This design was run with a modified .lib file in place of the original IHP SG13G2 PDK's. Gate delays, capacitances and power were changed (see the excerpt below), so these are not the results of the original IHP SG13G2. The PDK's .lef, .gds and wire RC files are unchanged.

## config.mk

```make
export PLATFORM = ihp-sg13g2
export DESIGN_NAME = cpri_pkg_arbiter_flat
export DESIGN_NICKNAME = d
export VERILOG_FILES = /design/src/rtl/cpri_pkg_arbiter_if.sv /design/src/rtl/cpri_pkg_arbiter.sv /design/src/flat_wrapper.sv
export SDC_FILE = /design/constraint.sdc
export NUM_CORES = 1
export LEC_CHECK = 0
export ABC_AREA = 1
export BUFFER_PORTS_ARGS = -buffer_cell sg13g2_buf_4
export CAP_MARGIN = 20
export CELL_PAD_IN_SITES_DETAIL_PLACEMENT = 0
export CELL_PAD_IN_SITES_GLOBAL_PLACEMENT = 2
export CORE_MARGIN = 24
export CORE_UTILIZATION = 33
export CTS_CLUSTER_DIAMETER = 100
export DETAILED_ROUTE_END_ITERATION = 8
export HOLD_SLACK_MARGIN = 0.12
export LIB_FILES = /design/modified/sg13g2_stdcell_typ_1p20V_25C.lib
export PLACE_DENSITY = 0.89
export SYNTH_ARGS = -nofsm -noshare
export SYNTH_HDL_FRONTEND = slang
export SYNTH_SLANG_ARGS = --single-unit
```

## constraint.sdc

```tcl
create_clock -name i_clk -period 3.1 [get_ports i_clk]
set_clock_uncertainty 0.15 [all_clocks]
set_input_delay 0.155 -clock i_clk [delete_from_list [all_inputs] [get_ports i_clk]]
set_output_delay 0.155 -clock i_clk [all_outputs]
set_load 0.03 [all_outputs]
```

## src/rtl/cpri_pkg_arbiter_if.sv

```systemverilog
// Handshake bundle between the PRB packet sources and the CPRI write path.
// Source side: i_req/i_vld/i_data/i_last in, o_gnt back; sink side: o_* beat stream, PRB index, error pulses.
interface cpri_pkg_arbiter_if #(
    parameter int NUM_CH = 4,
    parameter int DW     = 14,
    parameter int CH_W   = 2
);
    logic [NUM_CH-1:0]    i_req;
    logic [NUM_CH-1:0]    o_gnt;
    logic [NUM_CH-1:0]    i_vld;
    logic [NUM_CH*DW-1:0] i_data;
    logic [NUM_CH-1:0]    i_last;
    logic                 o_vld;
    logic                 o_sop;
    logic                 o_eop;
    logic [CH_W-1:0]      o_ch;
    logic [DW-1:0]        o_data;
    logic [8:0]           o_prb_cnt;
    logic                 o_err_short;
    logic                 o_err_long;

    modport master (
        output i_req, i_vld, i_data, i_last,
        input  o_gnt, o_vld, o_sop, o_eop, o_ch, o_data,
        input  o_prb_cnt, o_err_short, o_err_long
    );

    modport slave (
        input  i_req, i_vld, i_data, i_last,
        output o_gnt, o_vld, o_sop, o_eop, o_ch, o_data,
        output o_prb_cnt, o_err_short, o_err_long
    );
endinterface

```

## src/rtl/cpri_pkg_arbiter.sv

```systemverilog
// Round-robin PRB burst scheduler sharing one CPRI write path among NUM_CH sources.
// Ports: i_clk, i_reset (sync, active high), i_hfp (half-frame restart), bus (slave side of cpri_pkg_arbiter_if).
module cpri_pkg_arbiter #(
    parameter int NUM_CH  = 4,
    parameter int CH_W    = 2,
    parameter int DW      = 14,
    parameter int PRB_RE  = 12,
    parameter int NUM_PRB = 132
) (
    input  logic              i_clk,
    input  logic              i_reset,
    input  logic              i_hfp,
    cpri_pkg_arbiter_if.slave bus
);
    localparam int BW = $clog2(PRB_RE);

    typedef enum logic {IDLE, XFER} state_t;

    state_t            state;
    logic [CH_W-1:0]   rr_ptr;
    logic [CH_W-1:0]   cur;
    logic [CH_W-1:0]   pick;
    logic [CH_W-1:0]   idx;
    logic [BW-1:0]     beat;
    logic [NUM_CH-1:0] gnt;
    logic              vld;
    logic              sop;
    logic              eop;
    logic              err_s;
    logic              err_l;
    logic [CH_W-1:0]   ch;
    logic [DW-1:0]     data;
    logic [8:0]        prb;

    logic              any_req;
    logic              s_vld;
    logic              s_last;
    logic [DW-1:0]     s_data;
    logic              last_beat;
    logic              burst_end;

    // Scan downwards so the lowest offset from rr_ptr wins.
    always_comb begin
        pick = rr_ptr;
        idx  = '0;
        for (int i = NUM_CH - 1; i >= 0; i--) begin
            idx = CH_W'((int'(rr_ptr) + i) % NUM_CH);
            if (bus.i_req[idx]) pick = idx;
        end
    end

    assign any_req   = |bus.i_req;
    assign s_vld     = bus.i_vld[cur];
    assign s_last    = bus.i_last[cur];
    assign s_data    = bus.i_data[int'(cur) * DW +: DW];
    assign last_beat = (beat == BW'(PRB_RE - 1));
    assign burst_end = s_vld && (last_beat || s_last);

    always_ff @(posedge i_clk) begin
        if (i_reset) begin
            state  <= IDLE;
            rr_ptr <= '0;
            cur    <= '0;
            beat   <= '0;
            gnt    <= '0;
            vld    <= 1'b0;
            sop    <= 1'b0;
            eop    <= 1'b0;
            err_s  <= 1'b0;
            err_l  <= 1'b0;
            ch     <= '0;
            data   <= '0;
            prb    <= '0;
        end else if (i_hfp) begin
            // Abort without eop/error; o_ch/o_data keep last value.
            state  <= IDLE;
            rr_ptr <= '0;
            beat   <= '0;
            gnt    <= '0;
            vld    <= 1'b0;
            sop    <= 1'b0;
            eop    <= 1'b0;
            err_s  <= 1'b0;
            err_l  <= 1'b0;
            prb    <= '0;
        end else begin
            vld   <= 1'b0;
            sop   <= 1'b0;
            eop   <= 1'b0;
            err_s <= 1'b0;
            err_l <= 1'b0;
            unique case (state)
                IDLE: begin
                    if (any_req) begin
                        cur   <= pick;
                        gnt   <= NUM_CH'(1) << pick;
                        state <= XFER;
                    end
                end
                XFER: begin
                    if (s_vld) begin
                        vld   <= 1'b1;
                        ch    <= cur;
                        data  <= s_data;
                        sop   <= (beat == '0);
                        eop   <= last_beat || s_last;
                        err_s <= s_last && !last_beat;
                        err_l <= last_beat && !s_last;
                        if (burst_end) begin
                            state  <= IDLE;
                            gnt    <= '0;
                            beat   <= '0;
                            rr_ptr <= (cur == CH_W'(NUM_CH - 1)) ?
                                      '0 : cur + CH_W'(1);
                            prb    <= (prb == 9'(NUM_PRB - 1)) ?
                                      '0 : prb + 9'd1;
                        end else begin
                            beat <= beat + BW'(1);
                        end
                    end
                end
                default: state <= IDLE;
            endcase
        end
    end

    assign bus.o_gnt       = gnt;
    assign bus.o_vld       = vld;
    assign bus.o_sop       = sop;
    assign bus.o_eop       = eop;
    assign bus.o_ch        = ch;
    assign bus.o_data      = data;
    assign bus.o_prb_cnt   = prb;
    assign bus.o_err_short = err_s;
    assign bus.o_err_long  = err_l;
endmodule

```

## src/flat_wrapper.sv

```systemverilog
// flat-port wrapper written by rule: the top's interface ports become plain ports
module cpri_pkg_arbiter_flat 
#(
    parameter int NUM_CH  = 4,
    parameter int CH_W    = 2,
    parameter int DW      = 14,
    parameter int PRB_RE  = 12,
    parameter int NUM_PRB = 132
)
  (i_clk, i_reset, i_hfp, bus_i_req, bus_i_vld, bus_i_data, bus_i_last, bus_o_gnt, bus_o_vld, bus_o_sop, bus_o_eop, bus_o_ch, bus_o_data, bus_o_prb_cnt, bus_o_err_short, bus_o_err_long);
  cpri_pkg_arbiter_if #(.NUM_CH(NUM_CH), .DW(DW), .CH_W(CH_W)) bus_i ();
  input  logic i_clk;
  input  logic i_reset;
  input  logic i_hfp;
  input wire logic [$bits(bus_i.i_req)-1:0] bus_i_req;
  input wire logic [$bits(bus_i.i_vld)-1:0] bus_i_vld;
  input wire logic [$bits(bus_i.i_data)-1:0] bus_i_data;
  input wire logic [$bits(bus_i.i_last)-1:0] bus_i_last;
  output wire logic [$bits(bus_i.o_gnt)-1:0] bus_o_gnt;
  output wire logic [$bits(bus_i.o_vld)-1:0] bus_o_vld;
  output wire logic [$bits(bus_i.o_sop)-1:0] bus_o_sop;
  output wire logic [$bits(bus_i.o_eop)-1:0] bus_o_eop;
  output wire logic [$bits(bus_i.o_ch)-1:0] bus_o_ch;
  output wire logic [$bits(bus_i.o_data)-1:0] bus_o_data;
  output wire logic [$bits(bus_i.o_prb_cnt)-1:0] bus_o_prb_cnt;
  output wire logic [$bits(bus_i.o_err_short)-1:0] bus_o_err_short;
  output wire logic [$bits(bus_i.o_err_long)-1:0] bus_o_err_long;
  assign bus_i.i_req = bus_i_req;
  assign bus_i.i_vld = bus_i_vld;
  assign bus_i.i_data = bus_i_data;
  assign bus_i.i_last = bus_i_last;
  assign bus_o_gnt = bus_i.o_gnt;
  assign bus_o_vld = bus_i.o_vld;
  assign bus_o_sop = bus_i.o_sop;
  assign bus_o_eop = bus_i.o_eop;
  assign bus_o_ch = bus_i.o_ch;
  assign bus_o_data = bus_i.o_data;
  assign bus_o_prb_cnt = bus_i.o_prb_cnt;
  assign bus_o_err_short = bus_i.o_err_short;
  assign bus_o_err_long = bus_i.o_err_long;
  cpri_pkg_arbiter #(.NUM_CH(NUM_CH), .CH_W(CH_W), .DW(DW), .PRB_RE(PRB_RE), .NUM_PRB(NUM_PRB)) u_core (.i_clk(i_clk), .i_reset(i_reset), .i_hfp(i_hfp), .bus(bus_i));
endmodule
```

## ihp-sg13g2_excerpts/config.mk

```make
# Excerpt of ihp-sg13g2/config.mk
# A value set with ?= is a default, which the design's own settings replace.
export DONT_USE_CELLS += \
sg13g2_lgcp_1 \
sg13g2_sighold \
sg13g2_slgcp_1 \
sg13g2_dfrbp_2
export IO_PLACER_V ?= Metal2
export IO_PLACER_H ?= Metal3
export MIN_ROUTING_LAYER    ?= Metal2
export MAX_ROUTING_LAYER    ?= Metal5
```

## ihp-sg13g2_excerpts/tech.lef

```lef
# Excerpt of ihp-sg13g2/lef/sg13g2_tech.lef
LAYER Metal1
  TYPE ROUTING ;
  DIRECTION HORIZONTAL ;
  PITCH 0.42 ;
  WIDTH 0.16 ;
END Metal1
LAYER Metal2
  TYPE ROUTING ;
  DIRECTION VERTICAL ;
  PITCH 0.48 ;
  WIDTH 0.20 ;
END Metal2
LAYER Metal3
  TYPE ROUTING ;
  DIRECTION HORIZONTAL ;
  PITCH 0.42 ;
  WIDTH 0.20 ;
END Metal3
LAYER Metal4
  TYPE ROUTING ;
  DIRECTION VERTICAL ;
  PITCH 0.48 ;
  WIDTH 0.20 ;
END Metal4
LAYER Metal5
  TYPE ROUTING ;
  DIRECTION HORIZONTAL ;
  PITCH 0.42 ;
  WIDTH 0.20 ;
END Metal5
# Excerpt of ihp-sg13g2/lef/sg13g2_stdcell.lef
SITE CoreSite
  CLASS CORE ;
  SIZE 0.48 BY 3.78 ;
END CoreSite
```

## ihp-sg13g2_excerpts/setRC.tcl

```tcl
# Excerpt of ihp-sg13g2/setRC.tcl
# kohm/um and pF/um, for estimates until the routed wires are extracted.
set_layer_rc -layer Metal2 -resistance 2.53519E-03 -capacitance 1.69121E-04
set_layer_rc -layer Metal3 -resistance 1.54329E-03 -capacitance 1.82832E-04
set_layer_rc -layer Metal4 -resistance 6.31424E-04 -capacitance 1.66454E-04
set_layer_rc -layer Metal5 -resistance 6.84051E-04 -capacitance 8.57431E-05
set_wire_rc -signal -resistance 2.07259E-03 -capacitance 1.73072E-04
set_wire_rc -clock -resistance 2.48603E-03 -capacitance 1.44812E-04
```

## ihp-sg13g2_excerpts/modified/cells.lib

```liberty
/* modified .lib: these are not the original PDK's values */
/* Excerpt of the modified library that the flow read. Cells: for some kinds of gate, the type with
   the most total area after synthesis of run 1. Some cells of the worst setup path after layout of
   run 1 are included. Some of that path's arcs have their delay table, with only the index points
   near the path's slews and loads. Where several tables fit an arc's edges, the slowest sets its
   delay; tables that set no delay on this path are left out. The other tables are samples, cut to
   their first index points. Everything else is left out. */
/* /design/modified/sg13g2_stdcell_typ_1p20V_25C.lib (modified) */
library (sg13g2_stdcell_typ_1p20V_25C) {
  delay_model : table_lookup;
  capacitive_load_unit (1,pf);
  leakage_power_unit : "1pW";
  time_unit : "1ns";
  voltage_unit : "1V";
  nom_voltage : 1.2;
  power_lut_template (POWER_7x7ds1) {
    variable_1 : input_transition_time;
    variable_2 : total_output_net_capacitance;
  }
  lu_table_template (TIMING_DELAY_7x7ds1) {
    variable_1 : input_net_transition;
    variable_2 : total_output_net_capacitance;
  }
  power_lut_template (passive_POWER_7x1ds1) {
    variable_1 : input_transition_time;
  }
  cell (sg13g2_a21oi_1) {
    area : 9.072;
    cell_leakage_power : 98.4502;
    pin (Y) {
      direction : "output";
      function : "!((A1*A2)+B1)";
      timing () {
        related_pin : "B1";
        timing_sense : negative_unate;
        timing_type : combinational;
        when : "(A1 * !A2)";
        cell_fall (TIMING_DELAY_7x7ds1) {
          index_1 ("0.0186, 0.0966");
          index_2 ("0.001, 0.0234");
          values ( \
            "0.0235968, 0.0788143", \
            "0.0466914, 0.127754" \
          );
        }
      }
      internal_power () {
        related_pin : "B1";
        rise_power (POWER_7x7ds1) {
          index_1 ("0.0186, 0.0966");
          index_2 ("0.001, 0.0234");
          values ( \
            "0.00297645, 0.00357032", \
            "0.00289756, 0.00324001" \
          );
        }
      }
    }
    pin (A1) {
      direction : "input";
      capacitance : 0.0037674;
    }
    pin (A2) {
      direction : "input";
      capacitance : 0.00381186;
    }
    pin (B1) {
      direction : "input";
      capacitance : 0.00359786;
    }
  }
  cell (sg13g2_and2_1) {
    area : 9.072;
    cell_leakage_power : 99.0792;
    pin (X) {
      direction : "output";
      function : "(A*B)";
      timing () {
        related_pin : "A";
        timing_sense : positive_unate;
        timing_type : combinational;
        cell_rise (TIMING_DELAY_7x7ds1) {
          index_1 ("0.0186, 0.0966");
          index_2 ("0.001, 0.0234, 0.039");
          values ( \
            "0.0470712, 0.0959082, 0.126937", \
            "0.0699259, 0.119454, 0.150429" \
          );
        }
      }
    }
    pin (A) {
      direction : "input";
      capacitance : 0.00277139;
    }
    pin (B) {
      direction : "input";
      capacitance : 0.00276437;
    }
  }
  cell (sg13g2_buf_1) {
    area : 7.2576;
    pin (X) {
      direction : "output";
      function : "A";
      timing () {
        related_pin : "A";
        timing_sense : positive_unate;
        timing_type : combinational;
        cell_rise (TIMING_DELAY_7x7ds1) {
          index_1 ("0.0186, 0.0966, 0.174");
          index_2 ("0.001, 0.0234, 0.039, 0.0648");
          values ( \
            "0.0417488, 0.0968646, 0.133468, 0.193888", \
            "0.0696984, 0.125352, 0.162015, 0.22234", \
            "0.0871819, 0.143454, 0.180048, 0.240474" \
          );
        }
      }
    }
    pin (A) {
      direction : "input";
      capacitance : 0.0026029;
    }
  }
  cell (sg13g2_buf_2) {
    area : 9.072;
    cell_leakage_power : 143.421;
    pin (X) {
      direction : "output";
      function : "A";
    }
    pin (A) {
      direction : "input";
      capacitance : 0.00301215;
    }
  }
  cell (sg13g2_dfrbpq_1) {
    area : 48.9888;
    cell_leakage_power : 316.52;
    pin (Q) {
      direction : "output";
      function : "IQ";
      timing () {
        related_pin : "CLK";
        timing_sense : non_unate;
        timing_type : rising_edge;
        cell_rise (TIMING_DELAY_7x7ds1) {
          index_1 ("0.0186, 0.0966");
          index_2 ("0.0234, 0.039, 0.0648");
          values ( \
            "0.208263, 0.24898, 0.316537", \
            "0.24412, 0.284946, 0.352167" \
          );
        }
      }
    }
    pin (CLK) {
      direction : "input";
      capacitance : 0.00268659;
      internal_power () {
        rise_power (passive_POWER_7x1ds1) {
          index_1 ("0.0186, 0.0966, 0.174");
          values ( \
            "0.0104945, 0.0101275, 0.0101526" \
          );
        }
      }
    }
    pin (D) {
      direction : "input";
      capacitance : 0.00137703;
    }
    pin (RESET_B) {
      direction : "input";
      capacitance : 0.00493406;
    }
    ff (IQ,IQN) {
      clear : "RESET_B'";
      clocked_on : "CLK";
      next_state : "D";
    }
  }
  cell (sg13g2_dlygate4sd3_1) {
    area : 16.3296;
    pin (X) {
      direction : "output";
      function : "A";
      timing () {
        related_pin : "A";
        timing_sense : positive_unate;
        timing_type : combinational;
        cell_rise (TIMING_DELAY_7x7ds1) {
          index_1 ("0.0186, 0.0966");
          index_2 ("0.001, 0.0234");
          values ( \
            "0.289843, 0.355282", \
            "0.323962, 0.389433" \
          );
        }
        cell_fall (TIMING_DELAY_7x7ds1) {
          index_1 ("0.0186, 0.0966, 0.174");
          index_2 ("0.001, 0.0234, 0.039");
          values ( \
            "0.301501, 0.367124, 0.400282", \
            "0.337743, 0.403345, 0.436069", \
            "0.368103, 0.433758, 0.466971" \
          );
        }
      }
    }
    pin (A) {
      direction : "input";
      capacitance : 0.00172701;
    }
  }
  cell (sg13g2_inv_1) {
    area : 5.4432;
    cell_leakage_power : 51.0326;
    pin (Y) {
      direction : "output";
      function : "!(A)";
      timing () {
        related_pin : "A";
        timing_sense : negative_unate;
        timing_type : combinational;
        cell_rise (TIMING_DELAY_7x7ds1) {
          index_1 ("0.0186, 0.0966, 0.174");
          index_2 ("0.001, 0.0234, 0.039");
          values ( \
            "0.0178913, 0.0738603, 0.111479", \
            "0.0346551, 0.11082, 0.149938", \
            "0.0430296, 0.140096, 0.183776" \
          );
        }
      }
    }
    pin (A) {
      direction : "input";
      capacitance : 0.00332624;
    }
  }
  cell (sg13g2_mux2_1) {
    area : 18.144;
    cell_leakage_power : 270.973;
    pin (X) {
      direction : "output";
      function : "(!S*A0)+(S*A1)";
      timing () {
        related_pin : "A0";
        timing_sense : positive_unate;
        timing_type : combinational;
        cell_rise (TIMING_DELAY_7x7ds1) {
          index_1 ("0.0186, 0.0966, 0.174");
          index_2 ("0.001, 0.0234");
          values ( \
            "0.0762072, 0.144328", \
            "0.110464, 0.178905", \
            "0.133775, 0.203078" \
          );
        }
      }
    }
    pin (A0) {
      direction : "input";
      capacitance : 0.00266933;
    }
    pin (A1) {
      direction : "input";
      capacitance : 0.00276923;
    }
    pin (S) {
      direction : "input";
      capacitance : 0.0048483;
    }
  }
  cell (sg13g2_nand2_1) {
    area : 7.2576;
    cell_leakage_power : 94.2449;
    pin (Y) {
      direction : "output";
      function : "!(A*B)";
      timing () {
        related_pin : "A";
        timing_sense : negative_unate;
        timing_type : combinational;
        cell_rise (TIMING_DELAY_7x7ds1) {
          index_1 ("0.0186, 0.0966");
          index_2 ("0.001, 0.0234, 0.039");
          values ( \
            "0.0161298, 0.0616708, 0.0923682", \
            "0.031031, 0.0919542, 0.123747" \
          );
        }
      }
    }
    pin (A) {
      direction : "input";
      capacitance : 0.00401144;
    }
    pin (B) {
      direction : "input";
      capacitance : 0.00413959;
    }
  }
  cell (sg13g2_nor2_1) {
    area : 7.2576;
    cell_leakage_power : 92.0451;
    pin (Y) {
      direction : "output";
      function : "!(A+B)";
      timing () {
        related_pin : "A";
        timing_sense : negative_unate;
        timing_type : combinational;
        cell_rise (TIMING_DELAY_7x7ds1) {
          index_1 ("0.0186, 0.0966, 0.174");
          index_2 ("0.001, 0.0234, 0.039");
          values ( \
            "0.0293635, 0.121042, 0.183887", \
            "0.0459274, 0.142828, 0.205885", \
            "0.0549276, 0.161837, 0.225698" \
          );
        }
      }
    }
    pin (A) {
      direction : "input";
      capacitance : 0.00337515;
    }
    pin (B) {
      direction : "input";
      capacitance : 0.00324016;
    }
  }
  cell (sg13g2_o21ai_1) {
    area : 9.072;
    cell_leakage_power : 119.042;
    pin (Y) {
      direction : "output";
      function : "!((A1+A2)*B1)";
      timing () {
        related_pin : "A1";
        timing_sense : negative_unate;
        timing_type : combinational;
        cell_fall (TIMING_DELAY_7x7ds1) {
          index_1 ("0.0966, 0.174, 0.3294");
          index_2 ("0.001, 0.0234, 0.039");
          values ( \
            "0.0475879, 0.114761, 0.157128", \
            "0.0584259, 0.134094, 0.178134", \
            "0.0724555, 0.165457, 0.214468" \
          );
        }
      }
      internal_power () {
        related_pin : "B1";
        rise_power (POWER_7x7ds1) {
          index_1 ("0.0186, 0.0966, 0.174");
          index_2 ("0.001, 0.0234");
          values ( \
            "0.00277909, 0.00362184", \
            "0.00252741, 0.00323452", \
            "0.00277073, 0.00299714" \
          );
        }
      }
    }
    pin (A1) {
      direction : "input";
      capacitance : 0.0032704;
    }
    pin (A2) {
      direction : "input";
      capacitance : 0.00324038;
    }
    pin (B1) {
      direction : "input";
      capacitance : 0.00311334;
    }
  }
  cell (sg13g2_tiehi) {
    area : 7.2576;
    cell_leakage_power : 47.6142;
    pin (L_HI) {
      direction : "output";
      function : "1";
    }
  }
  cell (sg13g2_xor2_1) {
    area : 14.5152;
    cell_leakage_power : 149.702;
    pin (X) {
      direction : "output";
      function : "(A^B)";
      timing () {
        related_pin : "A";
        timing_sense : non_unate;
        timing_type : combinational;
        cell_rise (TIMING_DELAY_7x7ds1) {
          index_1 ("0.0186, 0.0966");
          index_2 ("0.001, 0.0234");
          values ( \
            "0.0552026, 0.179227", \
            "0.0820992, 0.210341" \
          );
        }
      }
    }
    pin (A) {
      direction : "input";
      capacitance : 0.00608999;
    }
    pin (B) {
      direction : "input";
      capacitance : 0.00544375;
    }
  }
}
```

# results with the modified .lib
## Yosys cells after proc, flatten, opt, wreduce, memory -nomap -nowiden

Index checks and enable logic that the tools add are counted.

- $add $sub $neg: 6
- Multipliers: 1
- $lt $le $gt $ge: 5
- Equal/unequal tests: 6
- Shifts and indexed selects: 2
- Mux-type cells: 28
- Bitwise operators: 3
- Reduce and logical (&&, ||, !) cells: 16

Operator list:

| kind | count |
|---|---|
| 56-bit by 32-bit indexed part select with 14-bit output | 1 |
| 4-bit two-way mux | 4 |
| 2-bit by 3-bit less-than comparator with 1-bit output, second input constant | 5 |
| 1-bit binary-select mux with 2-bit select | 6 |
| 3-bit AND reduction | 4 |
| 1-bit two-way mux | 10 |
| 2-bit two-way mux | 5 |
| 9-bit by 1-bit adder with 9-bit output, second input constant | 1 |
| 9-bit by 8-bit == test with 1-bit output, second input constant | 1 |
| 9-bit two-way mux | 1 |
| 4-bit case mux with 2 select lines | 1 |
| 4-bit OR reduction | 2 |
| 2-bit by 3-bit multiplier with 5-bit output, second input constant | 1 |
| 2-bit by 1-bit adder with 2-bit output, second input constant | 2 |
| 2-bit adder, second input constant | 2 |
| 4-bit by 1-bit adder with 4-bit output, second input constant | 1 |
| 4-bit == test, second input constant | 1 |
| 4-bit logical NOT | 1 |
| 2-bit != test, second input constant | 2 |
| 1-bit by 2-bit << shifter with 4-bit output, first input constant | 1 |
| 1-bit logical AND | 3 |
| 1-bit NOT | 3 |
| 3-bit OR reduction | 1 |
| 2-bit == test, second input constant | 1 |
| other kinds (6) | 7 |

- Register bits: 43
- Bits of input ports: 71
- Output and inout port bits: 34
- Word-level logic and storage cells: 80

## Logic depth before layout (Yosys ltp)

Gate-level depths: netlist of run 1.

- Word-level depth: 10
- Depth in mapped cells: 12

## Least setup slack after synthesis of run 1

Ideal clock, no wire load.

- Kind: register to register
- Start point: register u_core.cur[0]
- End point: register u_core.prb[5], in the netlist u_core.bus.o_prb_cnt[5]
- Arrival: 0.807 ns
- Required time: 2.834 ns
- Path slack: 2.027 ns
- Stages on the path, launching flop included: 11
- Path buffers: 1
- Cells stage by stage: dfrbpq_1 > buf_8 > nor2_1 > nor3_1 > nor3_2 > nor2_2 > inv_2 > nor2_2 > and2_1 > nor2_1 > nor3_1

- Longest elaborated chain between the ends: 5
- Elaborated cells between the ends (all ways): 7
- Classes of those cells: mux (4); reduce/logical (3)

RTL lines:

| what | line | source |
|---|---|---|
| from (decl) | cpri_pkg_arbiter.sv:21 | `logic [CH_W-1:0] cur;` |
| from (signal assigned) | cpri_pkg_arbiter.sv:95 | `cur <= pick;` |
| 1-bit binary-select mux with 2-bit select | cpri_pkg_arbiter.sv:54 | `assign s_last = bus.i_last[cur];` |
| 1-bit two-way mux (implied by the code) | cpri_pkg_arbiter.sv:54 |  |
| 1-bit logical OR | cpri_pkg_arbiter.sv:57 | `assign burst_end = s_vld && (last_beat \|\| s_last);` |
| 1-bit logical AND | cpri_pkg_arbiter.sv:57 |  |
| 3-bit AND reduction (no source line) (*) | -- |  |
| to (signal assigned) | cpri_pkg_arbiter.sv:115 | `prb <= (prb == 9'(NUM_PRB - 1)) ?` |
| to (decl) | cpri_pkg_arbiter.sv:33 | `logic [8:0] prb;` |

Every way passes the cells marked *; elsewhere a longest branch is shown, timed or not. The select of a mux whose other input is x is not followed.
A chain may end at the register's enable or synchronous reset.

## Worst setup path after layout of run 1

- Start point: register u_core.cur[0]
- End point: register u_core.data[11], in the netlist u_core.bus.o_data[11]

- Longest elaborated chain between the ends: 3
- Elaborated cells between the ends (all ways): 5
- Classes of those cells: mul (1); shift (1); mux (2); reduce/logical (1)

RTL lines:

| what | line | source |
|---|---|---|
| parallel branches: the longest is 3 deep, another holds 2-bit by 3-bit multiplier with 5-bit output | -- |  |
| to (signal assigned) | cpri_pkg_arbiter.sv:104 | `data <= s_data;` |
| to (decl) | cpri_pkg_arbiter.sv:32 | `logic [DW-1:0] data;` |

Several ways; the timed one is not identified. The select of a mux whose other input is x is not followed.

## Use of the excerpt's cells after synthesis of run 1

Cells by type:

| cell type | count | total area (um^2) |
|---|---|---|
| dfrbpq_1 | 43 | 2,106.5 |
| a21oi_1 | 49 | 444.5 |
| o21ai_1 | 43 | 390.1 |
| nor2_1 | 45 | 326.6 |
| mux2_1 | 14 | 254.0 |
| inv_1 | 36 | 196.0 |
| nand2_1 | 22 | 159.7 |
| buf_2 | 6 | 54.4 |
| buf_1 | 6 | 43.5 |
| and2_1 | 4 | 36.3 |
| xor2_1 | 2 | 29.0 |
| tiehi | 1 | 7.3 |
| types not in the excerpt (13) | 63 | 631.4 |
| total | 334 | 4,679.3 |

## Slew, load and delay along the final worst setup path of run 1

With extracted wires. A load is pins plus wire; the timer also models wire resistance, so a delay can differ from the table's value at that load.

- Kind: register to register
- Launch clock arrival: 0.1932 ns

Arc by arc:

| cell type | pins | transitions | wire delay to the input (ns) | slew at the input (ns) | fanout | load capacitance (pF) | cell delay (ns) |
|---|---|---|---|---|---|---|---|
| dfrbpq_1 | CLK->Q | rise->rise | 0.0000 | 0.0394 | 6 | 0.0309 | 0.2372 |
| buf_1 | A->X | rise->rise | 0.0002 | 0.1228 | 4 | 0.0285 | 0.1433 |
| buf_1 | A->X | rise->rise | 0.0003 | 0.1028 | 7 | 0.0347 | 0.1529 |
| buf_1 | A->X | rise->rise | 0.0001 | 0.1237 | 4 | 0.0184 | 0.1193 |
| buf_1 | A->X | rise->rise | 0.0001 | 0.0705 | 8 | 0.0376 | 0.1489 |
| o21ai_1 | A1->Y | rise->fall | 0.0006 | 0.1334 | 1 | 0.0040 | 0.0623 |
| a21oi_1 | B1->Y | fall->rise | 0.0000 | 0.0367 | 1 | 0.0030 | 0.0668 |
| dlygate4sd3_1 | A->X | rise->rise | 0.0000 | 0.0576 | 1 | 0.0051 | 0.3189 |
| a21oi_1 | B1->Y | rise->fall | 0.0000 | 0.0352 | 1 | 0.0023 | 0.0321 |
| dlygate4sd3_1 | A->X | fall->fall | 0.0000 | 0.0545 | 1 | 0.0047 | 0.3290 |
| a21oi_1 | A1->Y | fall->rise | 0.0000 | 0.0349 | 1 | 0.0021 | 0.0624 |

- Arrival: 1.8677 ns
- Required time: 3.0301 ns
- Path slack: 1.1624 ns

# results with the modified .lib
==> load_flow_metrics.sql, run 1 <==
INSERT INTO impl_metrics (metric_group, metric, value, unit) VALUES
('status', 'status', 'finished, final reports clean', ''),
('die', 'effective_utilization_at_floorplan', '0.347', ''),
('timing', 'worst_pin_slew', '0.198', 'ns'),
('place', 'input_output_buffers', '104', ''),
('pwr', 'peakVddDrop', '1940', 'uV'),
('min_path', 'worst_hold_path_type', 'in2reg', ''),
('grt', 'antenna_found_initial', '0', ''),
('die', 'floorplan.io_pins', '105', ''),
('drt', 'detail_route.vias_per_cell', '5.00', ''),
('synth', 'ys.warnings.count', '1', ''),
('final_layout', 'post-route-cell-area', '0.00731', 'mm^2'),
('cts', 'cts_tree', 'built', ''),
('synth', 'post_synth_mux_area_share', '0.0543', ''),
('final_layout', 'syn_to_final_growth', '56.1', '%'),
('grt', 'grt_start_max_net_pins', '9', ''),
('timing', 'layout_min_cycle_time', '1.94', 'ns'),
('drt', 'first_iter_violations', '141', ''),
('synth', 'synth-seq-area-share', '0.450', ''),
('timing', 'fin_tns_setup', '0', 'ns'),
('synth', 'syn-instance-count', '334', ''),
('final_layout', 'final_cell_mix', 'sg13g2_buf_4, sg13g2_a21oi_1, sg13g2_nor2_1', ''),
('cts', 'clk-insertion-delay-late', '0.19', 'ns'),
('die', 'chipHeight', '167', 'um'),
('cts', 'cts_buffer_depth', '2', ''),
('synth', 'synth_comb_area_leader', 'simple AND/OR/NAND/NOR gates', ''),
('final_layout', 'fillerInstances', '801', ''),
('setup_path', 'critical_path.startpoint_type', 'register', ''),
('die', 'std_cell_rows', '30', ''),
('setup_path', 'timing.critical_path.mode_cell', 'sg13g2_buf_1', ''),
('setup_path', 'worst_ep_required_time', '3.03', 'ns'),
('grt', 'grt_pass1_vias', '2909', ''),
('pwr', 'cellPowerDensity', '187', 'mW/mm^2'),
('final_layout', 'antenna_cell_count', '0', ''),
('timing', 'fanout_violations', '0', ''),
('timing', 'grt_setup_unrepaired', 'false', ''),
('setup_path', 'timing.critical_path.slowest_stage_cell', 'sg13g2_dlygate4sd3_1', ''),
('place', 'placed_cell_area', '0.00651', 'mm^2'),
('die', 'floorplan.die.width', '167', 'um'),
('die', 'taps', '0', ''),
('synth', 'synth_compound_area_frac', '0.178', ''),
('cts', 'clock_root_buffer', 'sg13g2_buf_4', ''),
('place', 'dp.final_hpwl', '10500', 'um'),
('setup_path', 'critical_path_arrival', '1.87', 'ns'),
('timing', 'setup_violations', '0', ''),
('grt', 'globalRouteOverflowTotal', '0', ''),
('drt', 'count_of_antenna_violating_nets_left_after_detailed_routing', '0', ''),
('grt', 'global_route_wire_length_before_repair', '19900', 'um'),
('timing', 'final_max_tran_viols', '0', ''),
('run', 'maxCapViolations', '0', ''),
('die', 'die_area', '0.0279', 'mm^2'),
('drt', 'drc', '0', ''),
('cts', 'postCtsResizedCells', '0', ''),
('pwr', 'p_leak', '356', 'nW'),
('synth', 'synth.ff_latch_count', '43', ''),
('cts', 'cts_made_buffers', '9', ''),
('drt', 'postRouteWirelength', '12700', 'um'),
('timing', 'max_clock_freq', '0.516', 'GHz'),
('setup_path', 'critPathMaxStageDelay', '0.33', 'ns'),
('final_layout', 'post_route_cells_drive_above_1_share', '0.236', ''),
('cts', 'h-tree-depth', '3', ''),
('drt', 'wl_per_cell', '23.7', 'um'),
('drt', 'drt-pass1-iter-count', '4', ''),
('synth', 'syn-cell-area', '0.00468', 'mm^2'),
('setup_path', 'timing.critical_path.cells', 'buf_1, buf_1, buf_1, buf_1, o21ai_1, a21oi_1, dlygate4sd3_1, a21oi_1, dlygate4sd3_1, a21oi_1', ''),
('setup_path', 'crit_path_end_kind', 'register', ''),
('setup_path', 'worst-path-max-fanout', '8', ''),
('synth', 'yosys.area_share.xor_xnor', '0.00931', ''),
('final_layout', 'mostFrequentLayoutCell', 'sg13g2_buf_4', ''),
('die', 'coreArea', '0.0135', 'mm^2'),
('timing', 'maxSlewHeadroom', '0.921', ''),
('synth', 'synth_simple_gate_area_frac', '0.235', ''),
('synth', 'library_cells_used_by_synthesis', '25', ''),
('timing', 'hold_viol', '0', ''),
('drt', 'vias_after_detailed_routing', '2692', ''),
('place', 'place_congestion', '0.507', ''),
('cts', 'cts.clk_slew.worst_paths', '0.04', 'ns'),
('timing', 'period_share', '0.625', ''),
('grt', 'gr-usage-all-layers', '0.0632', ''),
('cts', 'cts_num_sinks', '43', ''),
('setup_path', 'criticalPathCategory', 'reg2reg', ''),
('synth', 'syn-mean-instance-area', '14.0', 'um^2'),
('final_layout', 'final_nets', '606', '');
==> cell usage after synthesis (all sizes together) <==
cell type	n	area [um^2]
mux2	14	254
and3	2	25.4
nor3	21	205
tiehi	1	7.26
xor2	2	29.0
nand2	22	160
nor4	2	21.8
a21oi	49	445
inv	38	214
nand3	5	45.4
nor2	50	381
buf	13	122
and2	4	36.3
nand4	3	32.7
dfrbpq	43	2110
xnor2	1	14.5
o21ai	43	390
nor2b	18	163
nand2b	3	27.2
==> sequential cells by signal, summed over array words and instances (netlist names) <==
name / cells
u_core.bus.o_err_short: 1
u_core.cur: 2
u_core.bus.o_vld: 1
u_core.bus.o_ch: 2
u_core.bus.o_err_long: 1
u_core.bus.o_eop: 1
u_core.state: 1
u_core.bus.o_prb_cnt: 9
u_core.bus.o_data: 14
u_core.bus.o_gnt: 4
u_core.bus.o_sop: 1
u_core.beat: 4
u_core.rr_ptr: 2
==> cell type report <==
class | instances | area [um^2] | share of cell area
repair buffers | 161 | 2270 | 0.310
multi-input cells | 239 | 2230 | 0.305
flip-flops and latches | 43 | 2110 | 0.288
tie cells | 43 | 312 | 0.0427
inverters | 38 | 214 | 0.0293
clock buffers | 14 | 176 | 0.0241
==> metrics by stage <==
stage          hold slack (ns)  std cells   util  setup WS [ns]  power, mW
2_1_floorplan           0.0563        376      -           2.03      0.875
5_1_grt                  0.130        538  0.541           1.05       1.42
3_3_place_gp            0.0726        486  0.482           1.68      0.987
6_report                 0.121        538  0.541           1.16       1.37
3_5_place_dp            0.0726        486  0.482           1.63      0.987
4_1_cts                  0.120        538  0.541           1.16       1.37
==> worst max-delay path: cells and delay by family (launching register included) <==
kind            cells  cell delay (ns)
buf+inv             6             1.21
flops               1             0.24
compound gates      4             0.22
==> power by group <==
| group | total, mW | internal [mW] | switching (mW) |
|---|---|---|---|
| combinational | 0.288 | 0.184 | 0.104 |
| sequential | 0.740 | 0.732 | 0.00821 |
| clock | 0.338 | 0.204 | 0.134 |
| total | 1.37 | 1.12 | 0.246 |
==> routing by layer <==
layer | routed length, um | track usage | up-vias
Metal5 | 0 | 0 | -
Metal4 | 44 | 0 | 0
Metal3 | 4660 | 0.0850 | 16
Metal2 | 8020 | 0.179 | 1175
Metal1 | - | - | 1501
==> repair_timing <==
action,in CTS,in global routing
setup buffers,0,0
hold buffers,38,0
hold endpoints to repair,39,0
==> cell families after synthesis <==
family          Yosys count
simple gates            130
mux                      14
compound gates           92
xor+xnor                  3
flops                    43
buf+inv                  51
other cells               1
==> worst paths after layout <==
path,from,depth (start not counted),slack (ns),to
setup / recovery,u_core.cur[0]$_SDFFE_PP0P_,10,1.16,u_core.bus.o_data[11]$_SDFFE_PP0P_
hold / removal,bus_i_data[50],5,0.12,u_core.bus.o_data[8]$_SDFFE_PP0P_
setup reg to reg,u_core.cur[0]$_SDFFE_PP0P_,10,1.16,u_core.bus.o_data[11]$_SDFFE_PP0P_
hold reg to reg,u_core.bus.o_prb_cnt[7]$_SDFFE_PP0P_,2,0.13,u_core.bus.o_prb_cnt[7]$_SDFFE_PP0P_
(Power assumes the default switching activity.)
==> inputs of run 2 (changes only) <==
Settings changed: CORE_UTILIZATION 33 to 30, PLACE_DENSITY 0.89 to 0.82.
Clock period 3.1 ns to 1.9 ns, I/O delays scaled along.
# results with the modified .lib
==> run 2 against run 1 <==
Routed wire length grew 2.2%. Cell count grew 4.5%. Sequential share of layout area shrank 1.5 points. Non-clock buffer count grew 24. Global-route usage shrank 0.47 points. Register-to-register slack lost 1.1 ns. Total power grew 69%. Setup slack lost 1.1 ns. Combinational power grew 90%. Critical endpoint unchanged.
==> load_flow_metrics.sql, run 2 (synthesis results as in run 1) <==
INSERT INTO impl_metrics (metric_group, metric, value, unit) VALUES
('status', 'status', 'finished, final reports clean', ''),
('setup_path', 'number_of_buffers_and_inverters_on_the_critical_path', '5', ''),
('drt', 'drt-pass1-iter-count', '4', ''),
('die', 'std_cell_rows', '32', ''),
('cts', 'h-tree-depth', '3', ''),
('timing', 'hold_viol', '0', ''),
('grt', 'antenna_found_initial', '0', ''),
('timing', 'grt_setup_unrepaired', 'false', ''),
('place', 'place_congestion', '0.528', ''),
('timing', 'fin_tns_setup', '0', 'ns'),
('final_layout', 'antenna_cell_count', '0', ''),
('final_layout', 'seq_area', '0.00211', 'mm^2'),
('final_layout', 'mostFrequentLayoutCell', 'sg13g2_buf_4', ''),
('drt', 'wire_length_on_metal3', '5190', 'um'),
('setup_path', 'worst_ep_required_time', '1.82', 'ns'),
('place', 'input_output_buffers', '104', ''),
('drt', 'wl_metal4', '89', 'um'),
('timing', 'maxSlewHeadroom', '0.925', ''),
('setup_path', 'crit_path_end_kind', 'register', ''),
('final_layout', 'post-route-cell-area', '0.00771', 'mm^2'),
('die', 'effective_utilization_at_floorplan', '0.310', ''),
('setup_path', 'timing.critical_path.cells', 'buf_1, buf_2, buf_1, o21ai_1, a21oi_1, dlygate4sd3_1, a21oi_1, dlygate4sd3_1, a21oi_1', ''),
('final_layout', 'multi_input_comb_area', '0.00223', 'mm^2'),
('grt', 'global_route_wire_length_before_repair', '20000', 'um'),
('place', 'dp.final_hpwl', '10500', 'um'),
('setup_path', 'criticalPathCategory', 'reg2reg', ''),
('timing', 'fanout_violations', '0', ''),
('cts', 'clk-insertion-delay-late', '0.20', 'ns'),
('final_layout', 'post_route_cells_drive_above_1_share', '0.231', ''),
('drt', 'top_routing_layer_used', 'Metal4', ''),
('place', 'placed_cell_area', '0.00650', 'mm^2'),
('drt', 'detail_route.vias_per_cell', '5.01', ''),
('final_layout', 'syn_to_final_growth', '64.8', '%'),
('die', 'die_area', '0.0299', 'mm^2'),
('grt', 'globalRouteOverflowTotal', '0', ''),
('timing', 'period_share', '0.956', ''),
('cts', 'cts_tree', 'built', ''),
('final_layout', 'fillerInstances', '900', ''),
('die', 'floorplan.io_pins', '105', ''),
('setup_path', 'critical_path.startpoint_type', 'register', ''),
('cts', 'cts_num_sinks', '43', ''),
('pwr', 'cellPowerDensity', '300', 'mW/mm^2'),
('final_layout', 'largest_register_ffs', '14', ''),
('die', 'taps', '0', ''),
('pwr', 'p_leak', '422', 'nW'),
('drt', 'drc', '0', ''),
('setup_path', 'worst-path-max-fanout', '8', ''),
('cts', 'clock_root_buffer', 'sg13g2_buf_4', ''),
('setup_path', 'critical_path_arrival', '1.74', 'ns'),
('cts', 'cts.clk_slew.worst_paths', '0.04', 'ns'),
('min_path', 'worst_hold_path_type', 'in2reg', ''),
('drt', 'wl_per_cell', '23.1', 'um'),
('setup_path', 'timing.critical_path.slowest_stage_cell', 'sg13g2_dlygate4sd3_1', ''),
('timing', 'setup_violations', '0', ''),
('cts', 'cts_buffer_depth', '2', ''),
('drt', 'count_of_antenna_violating_nets_left_after_detailed_routing', '0', ''),
('final_layout', 'final_nets', '630', ''),
('grt', 'grt_start_max_net_pins', '9', ''),
('die', 'coreArea', '0.0151', 'mm^2'),
('pwr', 'peakVddDrop', '4170', 'uV'),
('run', 'maxCapViolations', '0', ''),
('final_layout', 'final_cell_mix', 'sg13g2_buf_4, sg13g2_dlygate4sd3_1, sg13g2_a21oi_1, sg13g2_nor2_1', ''),
('setup_path', 'timing.critical_path.mode_cell', 'sg13g2_a21oi_1', ''),
('drt', 'vias_after_detailed_routing', '2813', ''),
('cts', 'cts_made_buffers', '9', ''),
('timing', 'worst_pin_slew', '0.188', 'ns'),
('timing', 'max_clock_freq', '0.551', 'GHz'),
('timing', 'finalHoldWorstSlack', '0.120', 'ns'),
('die', 'chipHeight', '173', 'um'),
('die', 'floorplan.die.width', '173', 'um'),
('timing', 'final_max_tran_viols', '0', ''),
('drt', 'first_iter_violations', '115', ''),
('timing', 'layout_min_cycle_time', '1.82', 'ns'),
('grt', 'gr-usage-all-layers', '0.0584', ''),
('cts', 'cts.repair_timing.setup_buffer_count', '0', ''),
('setup_path', 'path_delay_family', 'buffers and inverters', ''),
('drt', 'detail_route.wirelength.metal2', '7730', 'um'),
('grt', 'grt_pass1_vias', '2950', ''),
('pwr', 'totalPowerFinal', '2.31', 'mW'),
('drt', 'postRouteWirelength', '13000', 'um'),
('setup_path', 'critPathMaxStageDelay', '0.33', 'ns');
==> run 2: worst min-delay path, stage by stage <==
cell            delay (ns)
sg13g2_buf_4          0.06
sg13g2_nor2_1         0.02
sg13g2_nor3_1         0.11
sg13g2_nor2_1         0.07
sg13g2_nand3_1        0.03
sg13g2_a21oi_1        0.05
==> run 2: worst paths after layout <==
kind / startpoint / end / slack (ns) / cells past startpoint
worst max-delay path: u_core.cur[0]$_SDFFE_PP0P_ / u_core.bus.o_data[11]$_SDFFE_PP0P_ / 0.08 / 9
worst min-delay path: bus_i_last[0] / u_core.beat[1]$_SDFFE_PP0P_ / 0.12 / 6
worst max register to register: u_core.cur[0]$_SDFFE_PP0P_ / u_core.bus.o_data[11]$_SDFFE_PP0P_ / 0.08 / 9
worst min register to register: u_core.beat[2]$_SDFFE_PP0P_ / u_core.bus.o_sop$_SDFF_PP0_ / 0.12 / 1
==> run 2: final cells by class <==
cell class | instances | area share
tie cells | 43 | 0.0405
inverters | 38 | 0.0280
flip-flops and latches | 43 | 0.273
clock buffers | 14 | 0.0228
multi-input cells | 239 | 0.289
repair buffers | 185 | 0.347
==> run 2: layer usage <==
metal,vias to the layer above,GRT usage
Metal1,1560,-
Metal2,1232,0.158
Metal3,21,0.0838
Metal4,0,0
Metal5,-,0
==> run 2: per-stage QoR <==
stage               instances  utilization  setup slack (ns)
floorplan                 376            -             0.827
global placement          485        0.431             0.472
detailed placement        485        0.431             0.427
CTS                       562        0.511            0.0519
global route              562        0.511           0.00946
finish                    562        0.511            0.0840
==> run 2: power by group <==
| group | internal [mW] | switching [mW] | total [mW] |
|---|---|---|---|
| Sequential | 1.19 | 0.0136 | 1.21 |
| Combinational | 0.370 | 0.176 | 0.546 |
| Clock | 0.333 | 0.227 | 0.560 |
==> run 2: what timing repair did <==
action                                  4_1_cts  5_1_grt
hold buffers                                 63        0
endpoints found under the hold margin        42        0
resized for setup                             0        3
endpoints found under the setup margin        0       10
==> inputs of run 3 (changes only) <==
Clock period 1.9 ns to 1.8 ns, I/O delays scaled along.
# results with the modified .lib
==> run 3 against run 2 <==
Combinational power rose by 6.4%. Clock power rose by 3%. Cell count rose by 0.71%. First-iteration DRC count rose by 26%. Largest power group unchanged.
==> load_flow_metrics.sql, run 3 (synthesis results as in run 1) <==
INSERT INTO impl_metrics (metric_group, metric, value, unit) VALUES
('setup_path', 'timing.rr.end', 'u_core.bus.o_data[13]$_SDFFE_PP0P_', ''),
('final_layout', 'antenna_cell_count', '0', ''),
('timing', 'fanout_violations', '0', ''),
('drt', 'postRouteWirelength', '13200', 'um'),
('timing', 'max_clock_freq', '0.600', 'GHz'),
('cts', 'clock_root_buffer', 'sg13g2_buf_4', ''),
('grt', 'global_route_wire_length_before_repair', '20600', 'um'),
('grt', 'grt_pass1_vias', '2974', ''),
('setup_path', 'worst-path-max-fanout', '8', ''),
('setup_path', 'timing.critical_path.mode_cell', 'sg13g2_a21oi_1', ''),
('setup_path', 'rr_startpoint', 'u_core.cur[0]$_SDFFE_PP0P_', ''),
('die', 'effective_utilization_at_floorplan', '0.310', ''),
('die', 'taps', '0', ''),
('setup_path', 'critical_path_arrival', '1.59', 'ns'),
('place', 'dp.final_hpwl', '10500', 'um'),
('pwr', 'cellInternalPower', '2.01', 'mW'),
('setup_path', 'timing.critical_path.slowest_stage_cell', 'sg13g2_dlygate4sd3_1', ''),
('timing', 'fin_tns_setup', '0', 'ns'),
('final_layout', 'largest_register_ffs', '14', ''),
('setup_path', 'worst_ep_required_time', '1.73', 'ns'),
('setup_path', 'number_of_buffers_and_inverters_on_the_critical_path', '4', ''),
('drt', 'detail_route.vias_per_cell', '4.93', ''),
('min_path', 'min_to', 'u_core.bus.o_sop$_SDFF_PP0_', ''),
('drt', 'wl_per_cell', '23.3', 'um'),
('die', 'floorplan.die.width', '173', 'um'),
('drt', 'drc', '0', ''),
('pwr', 'cellPowerDensity', '313', 'mW/mm^2'),
('die', 'coreArea', '0.0151', 'mm^2'),
('setup_path', 'crit_path_end_kind', 'register', ''),
('timing', 'setup_violations', '0', ''),
('die', 'chipHeight', '173', 'um'),
('cts', 'h-tree-depth', '3', ''),
('final_layout', 'post_route_cells_drive_above_1_share', '0.235', ''),
('timing', 'layout_min_cycle_time', '1.67', 'ns'),
('grt', 'globalRouteOverflowTotal', '0', ''),
('pwr', 'relative_contribution_of_combinational_cells_to_total_power', '0.239', ''),
('min_path', 'hold_start', 'u_core.beat[2]$_SDFFE_PP0P_', ''),
('setup_path', 'cp-startpoint', 'u_core.cur[0]$_SDFFE_PP0P_', ''),
('timing', 'final_max_tran_viols', '0', ''),
('timing', 'period_share', '0.926', ''),
('setup_path', 'path_delay_family', 'buffers and inverters', ''),
('final_layout', 'fillerInstances', '909', ''),
('pwr', 'power_frac_clock', '0.238', ''),
('cts', 'cts.clk_slew.worst_paths', '0.04', 'ns'),
('die', 'std_cell_rows', '32', ''),
('final_layout', 'final_nets', '634', ''),
('pwr', 'peakVddDrop', '8440', 'uV'),
('grt', 'grt_start_max_net_pins', '9', ''),
('timing', 'maxSlewHeadroom', '0.924', ''),
('drt', 'first_iter_violations', '145', ''),
('place', 'input_output_buffers', '104', ''),
('timing', 'worst_pin_slew', '0.190', 'ns'),
('setup_path', 'cp.depth', '8', ''),
('drt', 'vias_after_detailed_routing', '2789', ''),
('setup_path', 'critical_path.startpoint_type', 'register', ''),
('pwr', 'power.share.switching', '0.176', ''),
('drt', 'drt-pass1-iter-count', '4', ''),
('final_layout', 'mostFrequentLayoutCell', 'sg13g2_buf_4', ''),
('die', 'floorplan.io_pins', '105', ''),
('cts', 'cts_num_sinks', '43', ''),
('timing', 'hold_viol', '0', ''),
('cts', 'clk-insertion-delay-late', '0.19', 'ns'),
('run', 'maxCapViolations', '0', ''),
('min_path', 'worst_hold_path_type', 'reg2reg', ''),
('grt', 'gr-usage-all-layers', '0.0604', ''),
('setup_path', 'critPathMaxStageDelay', '0.34', 'ns'),
('cts', 'cts_tree', 'built', ''),
('status', 'status', 'finished, final reports clean', ''),
('setup_path', 'timing.critical_path.cells', 'buf_2, buf_2, o21ai_1, a21oi_1, dlygate4sd3_1, a21oi_1, dlygate4sd3_1, a21oi_1', ''),
('place', 'place_congestion', '0.525', ''),
('final_layout', 'syn_to_final_growth', '66.3', '%'),
('timing', 'grt_setup_unrepaired', 'false', ''),
('setup_path', 'criticalPathCategory', 'reg2reg', ''),
('final_layout', 'final_cell_mix', 'sg13g2_buf_4, sg13g2_dlygate4sd3_1, sg13g2_a21oi_1, sg13g2_nor2_1', ''),
('pwr', 'power.net_switching', '428', 'uW'),
('pwr', 'seqPwrFrac', '0.524', ''),
('drt', 'count_of_antenna_violating_nets_left_after_detailed_routing', '0', ''),
('min_path', 'holdPathStages', '1', ''),
('cts', 'cts_buffer_depth', '2', ''),
('pwr', 'totalPowerFinal', '2.43', 'mW'),
('grt', 'antenna_found_initial', '0', ''),
('setup_path', 'timing.reg2reg.setup_slack', '0.13', 'ns'),
('cts', 'cts_made_buffers', '9', ''),
('die', 'die_area', '0.0299', 'mm^2'),
('setup_path', 'r2r.worst_path.cells', '8', ''),
('pwr', 'p_leak', '419', 'nW');
[run 3: cell count changes in the layout (fill, tap and decap cells not counted), sizes merged]
cell / previous run / this run
dlygate4sd3: 63 / 67
[run 3: repair_timing]
action                                  in CTS  in global routing
endpoints found under the setup margin       0                  7
setup buffers                                0                  0
hold buffers                                67                  0
gates resized for setup                      0                  6
endpoints found under the hold margin       43                  0
[run 3: power groups by stage]
stage	Combinational (mW)	Clock (mW)	Sequential, mW
after global routing	0.624	0.642	1.28
after floorplan	0.205	0	1.30
after CTS	0.579	0.599	1.27
after detailed placement	0.412	0	1.29
final	0.581	0.578	1.27
after global placement	0.412	0	1.29
[run 3: per-stage QoR]
step | std cells | hold slack (ns) | instance area [um^2] | util | worst slack [ns]
6_report | 566 | 0.130 | 7780 | 0.516 | 0.134
5_1_grt | 566 | 0.150 | 7780 | 0.516 | 0.0279
4_1_cts | 566 | 0.132 | 7770 | 0.515 | 0.0142
3_5_place_dp | 485 | 0.0737 | 6500 | 0.431 | 0.343
3_3_place_gp | 485 | 0.0712 | 6500 | 0.431 | 0.445
2_1_floorplan | 376 | -0.00874 | 4980 | - | 0.727
[run 3: routing by layer]
layer   global-route usage  part of all wire  wire (um)
Metal2               0.167              0.59       7730
Metal3              0.0840              0.39       5170
Metal4                   0             0.022        287
Metal5                   0                 0          0
[run 3: final cells by class]
type                    count  area (um^2)  share of cell area
repair buffers            189         2740               0.352
multi-input cells         239         2230               0.286
flip-flops and latches     43         2110               0.271
tie cells                  43          312              0.0401
inverters                  38          216              0.0277
clock buffers              14          176              0.0226
[run 3: how the worst max path moves through the flow]
stage,to,slack [ns]
2_1_floorplan,u_core.bus.o_prb_cnt[5]$_SDFFE_PP0P_,0.73
3_3_place_gp,u_core.bus.o_data[5]$_SDFFE_PP0P_,0.44
3_5_place_dp,u_core.bus.o_data[5]$_SDFFE_PP0P_,0.34
4_1_cts,u_core.bus.o_data[8]$_SDFFE_PP0P_,0.01
5_1_grt,u_core.bus.o_data[13]$_SDFFE_PP0P_,0.03
6_report,u_core.bus.o_data[13]$_SDFFE_PP0P_,0.13
